`src/rtl/alu_op_sequencer.sv`:
```
// Multi-cycle command sequencer for the 4-bit ALU datapath.
// Single-cycle ops resolve on acceptance; MUL/DIV iterate four times in EXEC.
module alu_op_sequencer (
    input  logic       clk,
    input  logic       rst_n,
    input  logic       req_valid,
    output logic       req_ready,
    input  logic [3:0] req_op,
    input  logic [3:0] req_a,
    input  logic [3:0] req_b,
    output logic       rsp_valid,
    input  logic       rsp_ready,
    output logic [7:0] rsp_result,
    output logic       rsp_err,
    output logic       busy
);

    typedef enum logic [1:0] {IDLE, EXEC, DONE} state_t;

    typedef enum logic [3:0] {
        OP_ADD  = 4'd0,
        OP_SUB  = 4'd1,
        OP_MUL  = 4'd2,
        OP_DIV  = 4'd3,
        OP_AND  = 4'd4,
        OP_OR   = 4'd5,
        OP_XOR  = 4'd6,
        OP_NOTA = 4'd7,
        OP_NOTB = 4'd8
    } op_t;

    state_t     state, state_n;
    logic [3:0] op_q, a_q, b_q;
    logic [7:0] acc, acc_n;
    logic [1:0] cnt, cnt_n;
    logic [7:0] res_n;
    logic       err_n;
    logic       accept;
    logic [4:0] trial, diff;

    assign accept = req_valid && req_ready;

    always_comb begin
        state_n = state;
        acc_n   = acc;
        cnt_n   = cnt;
        res_n   = rsp_result;
        err_n   = rsp_err;
        trial   = '0;
        diff    = '0;
        case (state)
            IDLE: begin
                if (accept) begin
                    state_n = DONE;
                    err_n   = 1'b0;
                    case (req_op)
                        OP_ADD:  res_n = {4'h0, req_a} + {4'h0, req_b};
                        OP_SUB:  res_n = {4'h0, req_a} - {4'h0, req_b};
                        OP_MUL: begin
                            acc_n   = '0;
                            cnt_n   = '0;
                            state_n = EXEC;
                        end
                        OP_DIV: begin
                            if (req_b == 4'h0) begin
                                res_n = {req_a, 4'hF};
                                err_n = 1'b1;
                            end else begin
                                acc_n   = '0;
                                cnt_n   = '0;
                                state_n = EXEC;
                            end
                        end
                        OP_AND:  res_n = {4'h0, req_a & req_b};
                        OP_OR:   res_n = {4'h0, req_a | req_b};
                        OP_XOR:  res_n = {4'h0, req_a ^ req_b};
                        OP_NOTA: res_n = {4'h0, ~req_a};
                        OP_NOTB: res_n = {4'h0, ~req_b};
                        default: begin
                            res_n = '0;
                            err_n = 1'b1;
                        end
                    endcase
                end
            end
            EXEC: begin
                if (op_q == OP_MUL) begin
                    if (b_q[cnt])
                        acc_n = acc + ({4'h0, a_q} << cnt);
                end else begin
                    // acc holds {remainder, quotient}; quotient bits shift in from the LSB
                    trial = {acc[7:4], a_q[2'd3 - cnt]};
                    if (trial >= {1'b0, b_q}) begin
                        diff  = trial - {1'b0, b_q};
                        acc_n = {diff[3:0], acc[2:0], 1'b1};
                    end else begin
                        acc_n = {trial[3:0], acc[2:0], 1'b0};
                    end
                end
                cnt_n = cnt + 2'd1;
                if (cnt == 2'd3) begin
                    res_n   = acc_n;
                    state_n = DONE;
                end
            end
            DONE: begin
                if (rsp_ready)
                    state_n = IDLE;
            end
            default: state_n = IDLE;
        endcase
    end

    always_ff @(posedge clk or negedge rst_n) begin
        if (!rst_n) begin
            state      <= IDLE;
            acc        <= '0;
            cnt        <= '0;
            op_q       <= '0;
            a_q        <= '0;
            b_q        <= '0;
            rsp_result <= '0;
            rsp_err    <= 1'b0;
            rsp_valid  <= 1'b0;
            req_ready  <= 1'b1;
            busy       <= 1'b0;
        end else begin
            state      <= state_n;
            acc        <= acc_n;
            cnt        <= cnt_n;
            rsp_result <= res_n;
            rsp_err    <= err_n;
            rsp_valid  <= (state_n == DONE);
            req_ready  <= (state_n == IDLE);
            busy       <= (state_n != IDLE);
            if (accept) begin
                op_q <= req_op;
                a_q  <= req_a;
                b_q  <= req_b;
            end
        end
    end

endmodule

```
`config.mk`:
```
export PLATFORM = ihp-sg13g2
export DESIGN_NAME = alu_op_sequencer
export DESIGN_NICKNAME = d
export VERILOG_FILES = /design/src/rtl/alu_op_sequencer.sv
export SDC_FILE = /design/constraint.sdc
export NUM_CORES = 1
export LEC_CHECK = 0
export BUFFER_PORTS_ARGS = -buffer_cell sg13g2_buf_2
export CORE_ASPECT_RATIO = 1.25
export CORE_MARGIN = 20
export CORE_UTILIZATION = 65
export CTS_CLUSTER_SIZE = 8
export DETAILED_ROUTE_END_ITERATION = 10
export PLACE_DENSITY = 0.86
export SYNTH_ARGS = -nofsm -noshare
export SYNTH_HDL_FRONTEND = slang
export SYNTH_SLANG_ARGS = --single-unit
```
`constraint.sdc`:
```
create_clock -name clk -period 2.52 [get_ports clk]
set_input_delay 0.126 -clock clk [delete_from_list [all_inputs] [get_ports clk]]
set_output_delay 0.126 -clock clk [all_outputs]
set_load 0.02 [all_outputs]
```
# == Yosys cells after proc, flatten, opt, wreduce, memory -nomap -nowiden ==
# Cells that the tools add are included.
# word_totals
reg_bits,36
input_bits,16
output_inout_bits,12
wordCells,84
# classes
addsub,6
order_cmp,3
n_eq_ne,19
shift,1
muxes,28
bitwise_logic,5
reduce_logical,11
# op_table
cell,count
$pmux 8 s9,1
$mux 8,8
$pmux 8 s2,3
$eq 4x3->1 const B,4
$eq 4x2->1 const B,3
$mux 2,6
$pmux 2 s2,3
$add 8x8->8,1
$logic_not 4->1,2
$not 4->4,2
$reduce_or 8->1,1
$shl 4x2->8,1
$eq 2x2->1 const B,3
$lt 2x3->1 const B,2
$ne 2x2->1 const B,3
$ne 3x3->1 const B,2
$pmux 2 s3,1
$add 4x4->5,1
$ge 5x4->1,1
$reduce_and 5->1,1
$sub 4x4->5,1
$and 4x4->4,1
$bmux 1 s2,2
$eq 4x1->1 const B,1
other kinds (15),19

# == Logic depth before layout (Yosys ltp) ==
# Gate-level depths: netlist (run 1).
# depth
ltp_word,8
mapped_depth,11
depth_no_buf,8

# == Worst setup path after synthesis (run 1) ==
# No wires, ideal clock.
# synth_path
path_type,register -> register
startpoint,reg cnt[0]
endpoint,reg rsp_result[5]
arrival_time_ns,1.370
slack_ns,1.023
stages_incl_launch_ff,10
period_less_slack_ns,1.497
cell_sequence,dfrbpq_1 > buf_16 > mux2_2 > mux2_2 > a221oi_1 > nand3_1 > and3_1 > o21ai_1 > mux2_2 > a22oi_1
# synth_via
elab_chain_cells,8
word_cells_on_any_way,17
classes_between,add/sub: 3; order compare: 1; eq/ne: 2; shift: 1; mux: 9; reduce/logical: 1
# synth_rtl
element,line,rtl
from (decl),35,"logic [1:0] cnt, cnt_n;"
from (signal assigned),130,cnt <= cnt_n;
$sub 2x2->2,92,"trial = {acc[7:4], a_q[2'd3 - cnt]};"
$bmux 1 s2,92,
$mux 1 (implied by the code),92,
$sub 4x4->4 / $ge 5x4->1 (equally long branches),"94, 93",
$mux 8,93,"if (trial >= {1'b0, b_q}) begin"
$mux 8,87,if (op_q == OP_MUL) begin
$mux 8,101,if (cnt == 2'd3) begin
$pmux 8 s2,51,case (state)
to (signal assigned),131,rsp_result <= res_n;
to (decl),13,"output logic [7:0] rsp_result,"
# Parallel ways exist; a longest one is shown, timed or not. The select of a mux whose other input is x is not followed.
# A chain may end at the register's enable or synchronous reset.

# == Final worst setup path (run 1) ==
# Ends and elaborated chain as after synthesis.

==> results.yml, run 1 <==
floorplanning:
  start_util_pct: 67.0
  pin_count: 28
  die-height_um: 145
  core_mm2: 0.00852
  die_x_um: 124
  dieArea_mm2: 0.0179
  num_tap_cells: 0
  rows: 27
place:
  port_buffers: 27
  dpl_worst_slack_ps: 725
  dp_hpwl_mm: 9.34
  gp_congestion: 0.487
  dpl-instance-area_mm2: 0.00585
power:
  p_clk_share_pct: 9.2
  ir_worst_vdd_v: 0.00386
  p_sw_w: 0.00112
  swShare_pct: 38.0
  power_density_mw_per_mm2: 491
  p_comb_share_pct: 47.9
  p_leak_nw: 183
  p_int_w: 0.00183
  seq_power_share_pct: 42.9
worst_setup_path:
  crit_type: "flop to flop"
  critical_path_arrival_ps: 1930
  crit_path_cell_trace: "buf_1, mux2_2, mux2_2, a221oi_1, nand3_1, and3_1, o21ai_1, mux2_2, a22oi_1"
  cp_top_family: "multiplexers"
  startpoint: "cnt[0]"
  crit_top_cell: "mux2_2"
  required_ps: 2610
  reg2reg_from: "cnt[0]"
  cp-end-kind: "flop"
  crit_path_max_fanout: 8
  path_buf_inv: 1
  cp_slowest_cell: "mux2_2"
  max_stage_delay_ps: 230
  start_kind: "flop"
timing:
  tightest_slew_ps: 335
  max_slew_margin_pct: 86.7
  finalCriticalPeriod_ps: 1840
  hold_viol: 0
  period_share_pct: 73.2
  rsz0062_at_grt: "false"
  holdWs_ps: 55.9
  tns_ps: 0
  setup_ws_ps: 675
  setup_viol: 0
  clock_skew_ps: 5.37
  fmax_ghz: 0.542
  drv_fanout: 0
  drv_slew: 0
routing:
  drc: 0
  avgRoutedWirePerCell_um: 24.5
  viasPerCell: 6.87
  ant_nets: 0
  first_pass_iters: 4
  wl_mm: 11.6
  drt_iter0_drc: 279
  routed-via-count: 3265
clock_network:
  cts_tree: "built"
  clk_pin_slew_worst_paths_ps: 40
  cts_htree_levels: 3
  cts_buffers: 9
  clock_path_buffers: 2
  post_cts_resized: 0
  post-cts-setup-buffers: 0
  clk_latency_ps: 220
  clock-sinks: 35
  cts-root-buf: "buf_4"
  hold_buffers: 0
grt:
  antenna_found_initial: 0
  grt_use_total_pct: 9.08
  grt_overflow: 0
  grt_pass1_wl_mm: 19.1
  grt_max_degree: 9
  grt_pass1_vias: 3046
min_path:
  hold_path.class: "primary input to flop"
  min_from: "rsp_ready"
finish:
  num_antenna_cells: 0
  multiInputGateArea_mm2: 0.00352
  area_growth_pct: 5.11
  seqCellArea_mm2: 0.00171
  fill_cells: 440
  final_nets: 488
  drive_gt1_share_pct: 9.05
  design_area_mm2: 0.00601
  final_util_pct: 70.5
synthesis:
  ys_warn_count: 1
  synthCells: 436
  synth-seq-cells: 35
  yosysSeqAreaShare_pct: 30.0
  syn_nets: 452
  syn_area_per_cell_um2: 13.1
  synth-main-ff-cell: "dfrbpq_1"
  synth_area_mm2: 0.00571
  synth_cell_types: 36
status:
  status: "finished, final reports clean"
flow_run:
  maxCapViolations: 0
[through the flow]
step,instances,total power (W)
after detailed placement,461,0.00266
final,475,0.00295
after global placement,461,0.00261
after global routing,475,0.00314
after CTS,475,0.00294
after floorplan,436,0.00238
[power by group through the flow]
stage | Sequential (W) | Clock [W] | Combinational, W
2_1_floorplan | 0.00122 | 0 | 0.00116
3_3_place_gp | 0.00126 | 0 | 0.00135
3_5_place_dp | 0.00127 | 0 | 0.00139
4_1_cts | 0.00126 | 0.000276 | 0.00140
5_1_grt | 0.00129 | 0.000302 | 0.00154
6_report | 0.00126 | 0.000272 | 0.00141
[final cells by class]
cell class,count,area share (%)
timing repair buffer,63,8.43
inverter,20,1.81
sequential,35,28.5
multi-input combinational,343,58.6
clock buffer,9,2.18
clock inverter,5,0.453
[path summary, 6_finish.rpt]
path	endpoint	depth (start not counted)	slack, ps
min reg2reg	op_q[0]	2	310
max in group asynchronous	op_q[1]	4	1670
max reg2reg	rsp_result[5]	9	680
min	rsp_valid	2	60
max	rsp_result[5]	9	680
min in group asynchronous	rsp_result[5]	1	120
[per-layer routing]
metal / GRT usage [%] / wire length [um] / part of all wire, % / vias to the layer above
Metal1: - / - / - / 1627
Metal2: 26.0 / 6070 / 52 / 1482
Metal3: 11.6 / 4500 / 39 / 156
Metal4: 0.648 / 1080 / 9.3 / 0
Metal5: 0 / 0 / 0 / -
[state kept, by name, summed over array words and instances (netlist names), 2 cells and up]
register / cells
cnt: 2
op_q: 4
acc: 8
b_q: 4
a_q: 4
rsp_result: 8
[logic make-up after synthesis]
group                  after synthesis  share of synthesized area, %
AND/OR/NAND/NOR                    188                          29.0
AO/OA/AOI/OAI                      119                          21.3
buffers and inverters               58                          8.42
flip-flops                          35                          30.0
multiplexers                        27                          9.02
XOR/XNOR                             9                          2.29
[layout by cell type (no fill, tap or decap), types with 3 or more instances in the layout]
cell	Yosys	layout
nor2b_1	8	8
nand2b_1	15	15
and3_1	6	6
mux2_1	23	23
xnor2_1	5	5
nand2_1	57	57
inv_1	20	25
a221oi_1	14	14
xor2_1	4	4
buf_4	1	9
and2_1	15	15
nor3_1	14	14
nor2_1	30	30
a21o_1	11	11
buf_1	24	36
nand3_1	14	14
nor4_1	3	3
or3_1	3	3
mux2_2	3	3
nand3b_1	3	3
dfrbpq_1	35	35
buf_2	10	27
o21ai_1	51	51
or2_1	10	10
a21oi_1	33	33
and4_1	3	3
or4_1	3	3
a22oi_1	9	9
[Yosys cell counts, types with 6 or more instances]
cell type	count	area share (%)
dfrbpq_1	35	30
a221oi_1	14	3.6
or2_1	10	1.6
inv_1	20	1.9
buf_2	10	1.6
nor2b_1	8	1.3
nor2_1	30	3.8
o21ai_1	51	8.1
nand2_1	57	7.2
and2_1	15	2.4
nor3_1	14	2.2
nand2b_1	15	2.4
buf_1	24	3.0
a21o_1	11	2.4
mux2_1	23	7.3
and3_1	6	1.3
a22oi_1	9	1.7
a21oi_1	33	5.2
nand3_1	14	2.2
Note: power is estimated with default switching activity, not from simulation.
==> run 2, diff against run 1 <==
--- a/config.mk
+++ b/config.mk
@@ -5,13 +5,14 @@
 export SDC_FILE = /design/constraint.sdc
 export NUM_CORES = 1
 export LEC_CHECK = 0
+export ABC_AREA = 1
 export BUFFER_PORTS_ARGS = -buffer_cell sg13g2_buf_2
 export CORE_ASPECT_RATIO = 1.25
 export CORE_MARGIN = 20
-export CORE_UTILIZATION = 65
+export CORE_UTILIZATION = 60
 export CTS_CLUSTER_SIZE = 8
 export DETAILED_ROUTE_END_ITERATION = 10
-export PLACE_DENSITY = 0.86
+export PLACE_DENSITY = 0.82
 export SYNTH_ARGS = -nofsm -noshare
 export SYNTH_HDL_FRONTEND = slang
 export SYNTH_SLANG_ARGS = --single-unit
==> constraint.sdc (replaced) <==
create_clock -name clk -period 1.8 [get_ports clk]
set_input_delay 0.09 -clock clk [delete_from_list [all_inputs] [get_ports clk]]
set_output_delay 0.09 -clock clk [all_outputs]
set_load 0.02 [all_outputs]
==> run 2 against run 1 <==
Net effect:
- core utilization decreased by 1.9 points
- first-iteration DRC count decreased by 19%
- clock skew increased by 1.8 ps
- via count decreased by 18%
- setup slack got worse by 550 ps
- largest cell class unchanged
- largest power group is now sequential cells
==> results.yml, run 2 <==
status:
  status: "finished, final reports clean"
clock_network:
  cts-root-buf: "buf_4"
  cts_tree: "built"
  clock_path_buffers: 2
  cts_buffers: 9
  cts_htree_levels: 3
  clock-sinks: 35
  clk_pin_slew_worst_paths_ps: 40
  clk_latency_ps: 230
routing:
  avgRoutedWirePerCell_um: 21.4
  drt_iter0_drc: 227
  wl_metal2_mm: 4.81
  dr_wl_metal3_mm: 3.50
  ant_nets: 0
  first_pass_iters: 4
  viasPerCell: 6.34
  wl_metal4_um: 773
  routed-via-count: 2689
  wl_mm: 9.09
  drc: 0
floorplanning:
  die-height_um: 138
  die_x_um: 119
  core_mm2: 0.00739
  start_util_pct: 62.5
  dieArea_mm2: 0.0164
  num_tap_cells: 0
  rows: 25
  pin_count: 28
timing:
  finalCriticalPeriod_ps: 1680
  period_share_pct: 93.1
  max_slew_margin_pct: 85.9
  fmax_ghz: 0.597
  tightest_slew_ps: 354
  drv_slew: 0
  clock_skew_ps: 7.21
  hold_viol: 0
  setup_viol: 0
  setup_ws_ps: 124
  tns_ps: 0
  drv_fanout: 0
finish:
  final_nets: 437
  num_antenna_cells: 0
  design_area_mm2: 0.00507
  drive_gt1_share_pct: 13.7
  largest_registers: "acc: 8 flops, rsp_result: 8 flops"
  final_util_pct: 68.6
  final_common_cell: "nand2_1"
  area_growth_pct: 9.69
  final_cell_mix: "nand2_1 (72), inv_1 (55), o21ai_1 (48), dfrbpq_1 (34), a21oi_1 (32)"
  fill_cells: 410
worst_setup_path:
  crit_path_max_fanout: 7
  rr_worst_depth: 18
  rr_endpoint: "rsp_result[7]"
  crit_type: "flop to flop"
  required_ps: 1900
  max_stage_delay_ps: 250
  regToRegSetupSlack_ps: 120
  critical_path_arrival_ps: 1770
  cp-end-kind: "flop"
  reg2reg_from: "cnt[0]"
  crit_path_cell_trace: "inv_8, nand2_2, nand2_2, nand2_1, and2_2, nand2_2, nand2_2, o21ai_1, nand2_1, o21ai_1, nand2_2, nand3_1, buf_1, nand2_1, nand3_1, nand2_1, nand2_1, a21oi_1"
  start_kind: "flop"
  cp_slowest_cell: "dfrbpq_2"
power:
  p_clk_share_pct: 10.0
  ir_worst_vdd_v: 0.0115
  p_int_w: 0.00236
  p_leak_nw: 164
  p_comb_share_pct: 43.8
  p_sw_w: 0.00140
  power_density_mw_per_mm2: 742
  seq_power_share_pct: 46.2
  swShare_pct: 37.2
  total_power_w: 0.00376
synthesis:
  synth_mux_area_share_pct: 0
  syn_nets: 384
  yosysSeqAreaShare_pct: 37.1
  synth_comb_area_leader: "simple AND/OR/NAND/NOR gates"
  synthCells: 368
  synth_top_area_share_pct: 37.1
  synth-main-ff-cell: "dfrbpq_1"
  synth-simple-area-share_pct: 29.5
  synth-compound-area-share_pct: 20.2
  synth_area_mm2: 0.00462
  synth_cell_types: 32
  syn_area_per_cell_um2: 12.6
  yosys.cell_count.top_type: "nand2_1"
  ys_warn_count: 1
  synthTopCellsByArea: "dfrbpq_1 (37%), nand2_1 (11%), o21ai_1 (9.4%)"
  synth-seq-cells: 35
  synth.largest_area_cell: "dfrbpq_1"
  synth-xor-area-share_pct: 3.77
  synth_common_cells: "nand2_1 (72), inv_1 (50), o21ai_1 (48)"
grt:
  grt.metal4_usage_pct: 0.516
  grt_max_degree: 9
  grt.metal3_usage_pct: 10.7
  grt_overflow: 0
  antenna_found_initial: 0
  busiest_layer: "Metal2"
  grt_use_total_pct: 7.76
  grtUsagemetal2_pct: 21.2
  grt_pass1_vias: 2477
  grt_pass1_wl_mm: 14.5
place:
  dpl-instance-area_mm2: 0.00488
  dpl_worst_slack_ps: 20.1
  gp_congestion: 0.514
  dp_hpwl_mm: 7.37
  port_buffers: 27
flow_run:
  maxCapViolations: 0
min_path:
  hold_path.class: "primary input to asynchronous set/reset pin"
-- run 2: how the worst max path moves through the flow --
| stage | startpoint | end | cells after the start |
|---|---|---|---|
| floorplan | cnt[0] | rsp_result[6] | 19 |
| global placement | cnt[0] | rsp_result[4] | 15 |
| detailed placement | cnt[0] | rsp_result[4] | 15 |
| CTS | cnt[0] | rsp_result[4] | 15 |
| global route | cnt[0] | rsp_result[4] | 17 |
| finish | cnt[0] | rsp_result[7] | 18 |
-- run 2: stage by stage --
stage,hold slack [ps],instances
floorplan,187,368
global placement,279,406
detailed placement,284,406
CTS,67.0,420
global route,60.8,424
finish,74.1,424
-- run 2: power by group through the flow --
stage | registers, W | clock network [W] | logic (W)
2_1_floorplan | 0.00175 | 0 | 0.00121
3_3_place_gp | 0.00174 | 0 | 0.00156
3_5_place_dp | 0.00175 | 0 | 0.00159
4_1_cts | 0.00174 | 0.000382 | 0.00159
5_1_grt | 0.00177 | 0.000411 | 0.00183
6_report | 0.00174 | 0.000377 | 0.00165
-- run 2: kinds of logic after synthesis --
family / count (synthesis)
xor+xnor: 12
simple gates: 162
buf+inv: 61
flops: 35
compound gates: 98
-- run 2: per-layer routing --
layer	part of all wire (%)	vias to the layer above
Metal1	-	1356
Metal2	53	1209
Metal3	39	124
Metal4	8.5	0
Metal5	0	-
-- run 2: final cells by class --
cell class | instances | area, um^2 | area share [%]
timing repair buffer | 50 | 414 | 8.16
clock buffer | 9 | 131 | 2.58
multi-input combinational | 272 | 2470 | 48.8
inverter | 53 | 308 | 6.08
clock inverter | 5 | 27.2 | 0.537
sequential | 35 | 1720 | 33.8
-- run 2: timing repair --
action,4_1_cts,5_1_grt
hold buffers,0,0
setup endpoints to repair,0,10
hold endpoints to repair,0,0
gates resized for setup,0,3
setup buffers,0,4
-- run 2: worst max-delay path: cells and delay by family, from the launching register on --
| family | cells | cell delay [ps] |
|---|---|---|
| and+or+nand+nor | 13 | 900 |
| buffers and inverters | 2 | 160 |
| DFF | 1 | 250 |
| AOI/OAI and AO/OA | 3 | 220 |
==> run 3, diff against run 2 <==
--- a/config.mk
+++ b/config.mk
@@ -7,12 +7,14 @@
 export LEC_CHECK = 0
 export ABC_AREA = 1
 export BUFFER_PORTS_ARGS = -buffer_cell sg13g2_buf_2
+export CELL_PAD_IN_SITES_DETAIL_PLACEMENT = 0
+export CELL_PAD_IN_SITES_GLOBAL_PLACEMENT = 2
 export CORE_ASPECT_RATIO = 1.25
 export CORE_MARGIN = 20
-export CORE_UTILIZATION = 60
+export CORE_UTILIZATION = 37
 export CTS_CLUSTER_SIZE = 8
 export DETAILED_ROUTE_END_ITERATION = 10
-export PLACE_DENSITY = 0.82
+export PLACE_DENSITY_LB_ADDON = 0.1
 export SYNTH_ARGS = -nofsm -noshare
 export SYNTH_HDL_FRONTEND = slang
 export SYNTH_SLANG_ARGS = --single-unit
==> run 3 against run 2 <==
Net effect:
- routed wire length rose by 19%
- clock-buffer cell count did not move
- register-to-register slack got worse by 40 ps
- clock power rose by 2%
- first-iteration DRC count fell by 31%
- largest power group is now combinational cells
- highest routed layer unchanged
==> results.yml, run 3 (synthesized netlist as in run 2, its figures left out) <==
status:
  status: "finished, final reports clean"
clock_network:
  hold_buffers: 0
  cts_htree_levels: 3
  cts-root-buf: "buf_4"
  cts_buffers: 9
  clk_pin_slew_worst_paths_ps: 40
  clk_latency_ps: 220
  cts_tree: "built"
  clock_path_buffers: 2
  clock-sinks: 35
floorplanning:
  die-height_um: 165
  rows: 32
  dieArea_mm2: 0.0231
  core_mm2: 0.0120
  num_tap_cells: 0
  start_util_pct: 38.5
  pin_count: 28
  die_x_um: 140
timing:
  hold_viol: 0
  drv_fanout: 0
  finalCriticalPeriod_ps: 1720
  clock_skew_ps: 6.75
  holdWs_ps: 86.3
  max_slew_margin_pct: 87.1
  period_share_pct: 95.5
  tightest_slew_ps: 322
  setup_viol: 0
  rsz0062_at_grt: "true"
  fmax_ghz: 0.582
  tns_ps: 0
  drv_slew: 0
grt:
  grt_pass1_wl_mm: 16.8
  grt_use_total_pct: 6.66
  grt_overflow: 0
  grt_pass1_vias: 2602
  antenna_found_initial: 0
  grt_max_degree: 9
power:
  total_power_w: 0.00395
  p_comb_share_pct: 46.0
  p_sw_w: 0.00150
  power_density_mw_per_mm2: 759
  p_clk_share_pct: 9.8
  swShare_pct: 37.9
  ir_worst_vdd_v: 0.00639
  seq_power_share_pct: 44.2
  p_int_w: 0.00245
  p_leak_nw: 436
routing:
  ant_nets: 0
  wl_mm: 10.8
  avgRoutedWirePerCell_um: 24.7
  viasPerCell: 6.01
  drt_iter0_drc: 157
  drc: 0
  first_pass_iters: 4
  routed-via-count: 2633
finish:
  fill_cells: 811
  drive_gt1_share_pct: 15.3
  area_growth_pct: 12.6
  num_antenna_cells: 0
  final_nets: 451
  largest_registers: "acc: 8 flops, rsp_result: 8 flops"
  final_common_cell: "nand2_1"
  final_util_pct: 43.3
  final_cell_mix: "nand2_1 (68), inv_1 (54), o21ai_1 (48), buf_1 (36)"
  stdcell_count: 438
worst_setup_path:
  cp_top_family: "simple AND/OR/NAND/NOR gates"
  crit_type: "flop to flop"
  critical_path_arrival_ps: 1810
  cp_slowest_cell: "dfrbpq_2"
  max_stage_delay_ps: 260
  cp-end-kind: "flop"
  start_kind: "flop"
  path_buf_inv: 0
  crit_path_max_fanout: 8
  crit_path_cell_trace: "o21ai_1, nand2_1, and2_2, nand2_2, nand2_2, o21ai_1, nand2_1, o21ai_1, nand2_2, nand3_1, nand3_1, nand2_1, o21ai_1, nand2_2, a22oi_1"
  required_ps: 1890
flow_run:
  maxCapViolations: 0
place:
  gp_congestion: 0.504
  dp_hpwl_mm: 8.84
  port_buffers: 27
  dp.cells: 408
min_path:
  hold_path.class: "primary input to flop"
run 3: final timing paths:
kind | startpoint | to | slack (ps) | depth (start not counted)
setup / recovery | cnt[0] | rsp_result[4] | 80 | 15
hold / removal | req_op[3] | op_q[3] | 90 | 3
setup reg to reg | cnt[0] | rsp_result[4] | 80 | 15
hold reg to reg | rsp_err | rsp_err | 290 | 2
max in group asynchronous | rst_n | rsp_result[1] | 1120 | 3
min in group asynchronous | rst_n | rsp_result[7] | 120 | 1
run 3: cell type report:
class / count / area [um^2] / area share, %
clock buffer: 9 / 131 / 2.51
clock inverter: 5 / 27.2 / 0.523
inverter: 53 / 310 / 5.96
multi-input combinational: 272 / 2490 / 47.9
sequential: 35 / 1720 / 33.1
timing repair buffer: 64 / 521 / 10.0
run 3: timing repair:
action                                  CTS  global route
endpoints found under the hold margin     0             0
setup buffers                             2            16
endpoints found under the setup margin    3            10
pin swaps                                 0            10
resized for setup                         1            10
run 3: worst register-to-register path, stage delays in order, from the launching register on:
cell      delay (ps)
dfrbpq_2         260
o21ai_1          110
nand2_1           50
and2_2           110
nand2_2           50
nand2_2           40
o21ai_1           80
nand2_1           50
o21ai_1           90
nand2_2           60
nand3_1          200
nand3_1          100
nand2_1           60
o21ai_1          140
nand2_2          100
a22oi_1           90
run 3: through the flow:
stage	cell area [um^2]	setup WS (ps)
after floorplan	4620	325
after global placement	4900	-56.5
final	5210	81.4
after global routing	5210	-87.8
after CTS	5070	39.5
after detailed placement	4900	-53.1
run 3: routing by layer:
metal | wire length [um] | global-route usage [%] | up-vias | share of wire, %
Metal5 | 0 | 0 | - | 0
Metal4 | 396 | 0 | 0 | 3.7
Metal3 | 4330 | 9.31 | 65 | 40
Metal2 | 6100 | 18.6 | 1172 | 56
Metal1 | - | - | 1396 | -
run 3: power groups by stage:
stage,logic [W],clock network [W],registers (W)
floorplan,0.00121,0,0.00175
global placement,0.00167,0,0.00175
detailed placement,0.00167,0,0.00176
CTS,0.00169,0.000401,0.00175
global route,0.00204,0.000431,0.00178
finish,0.00182,0.000386,0.00175
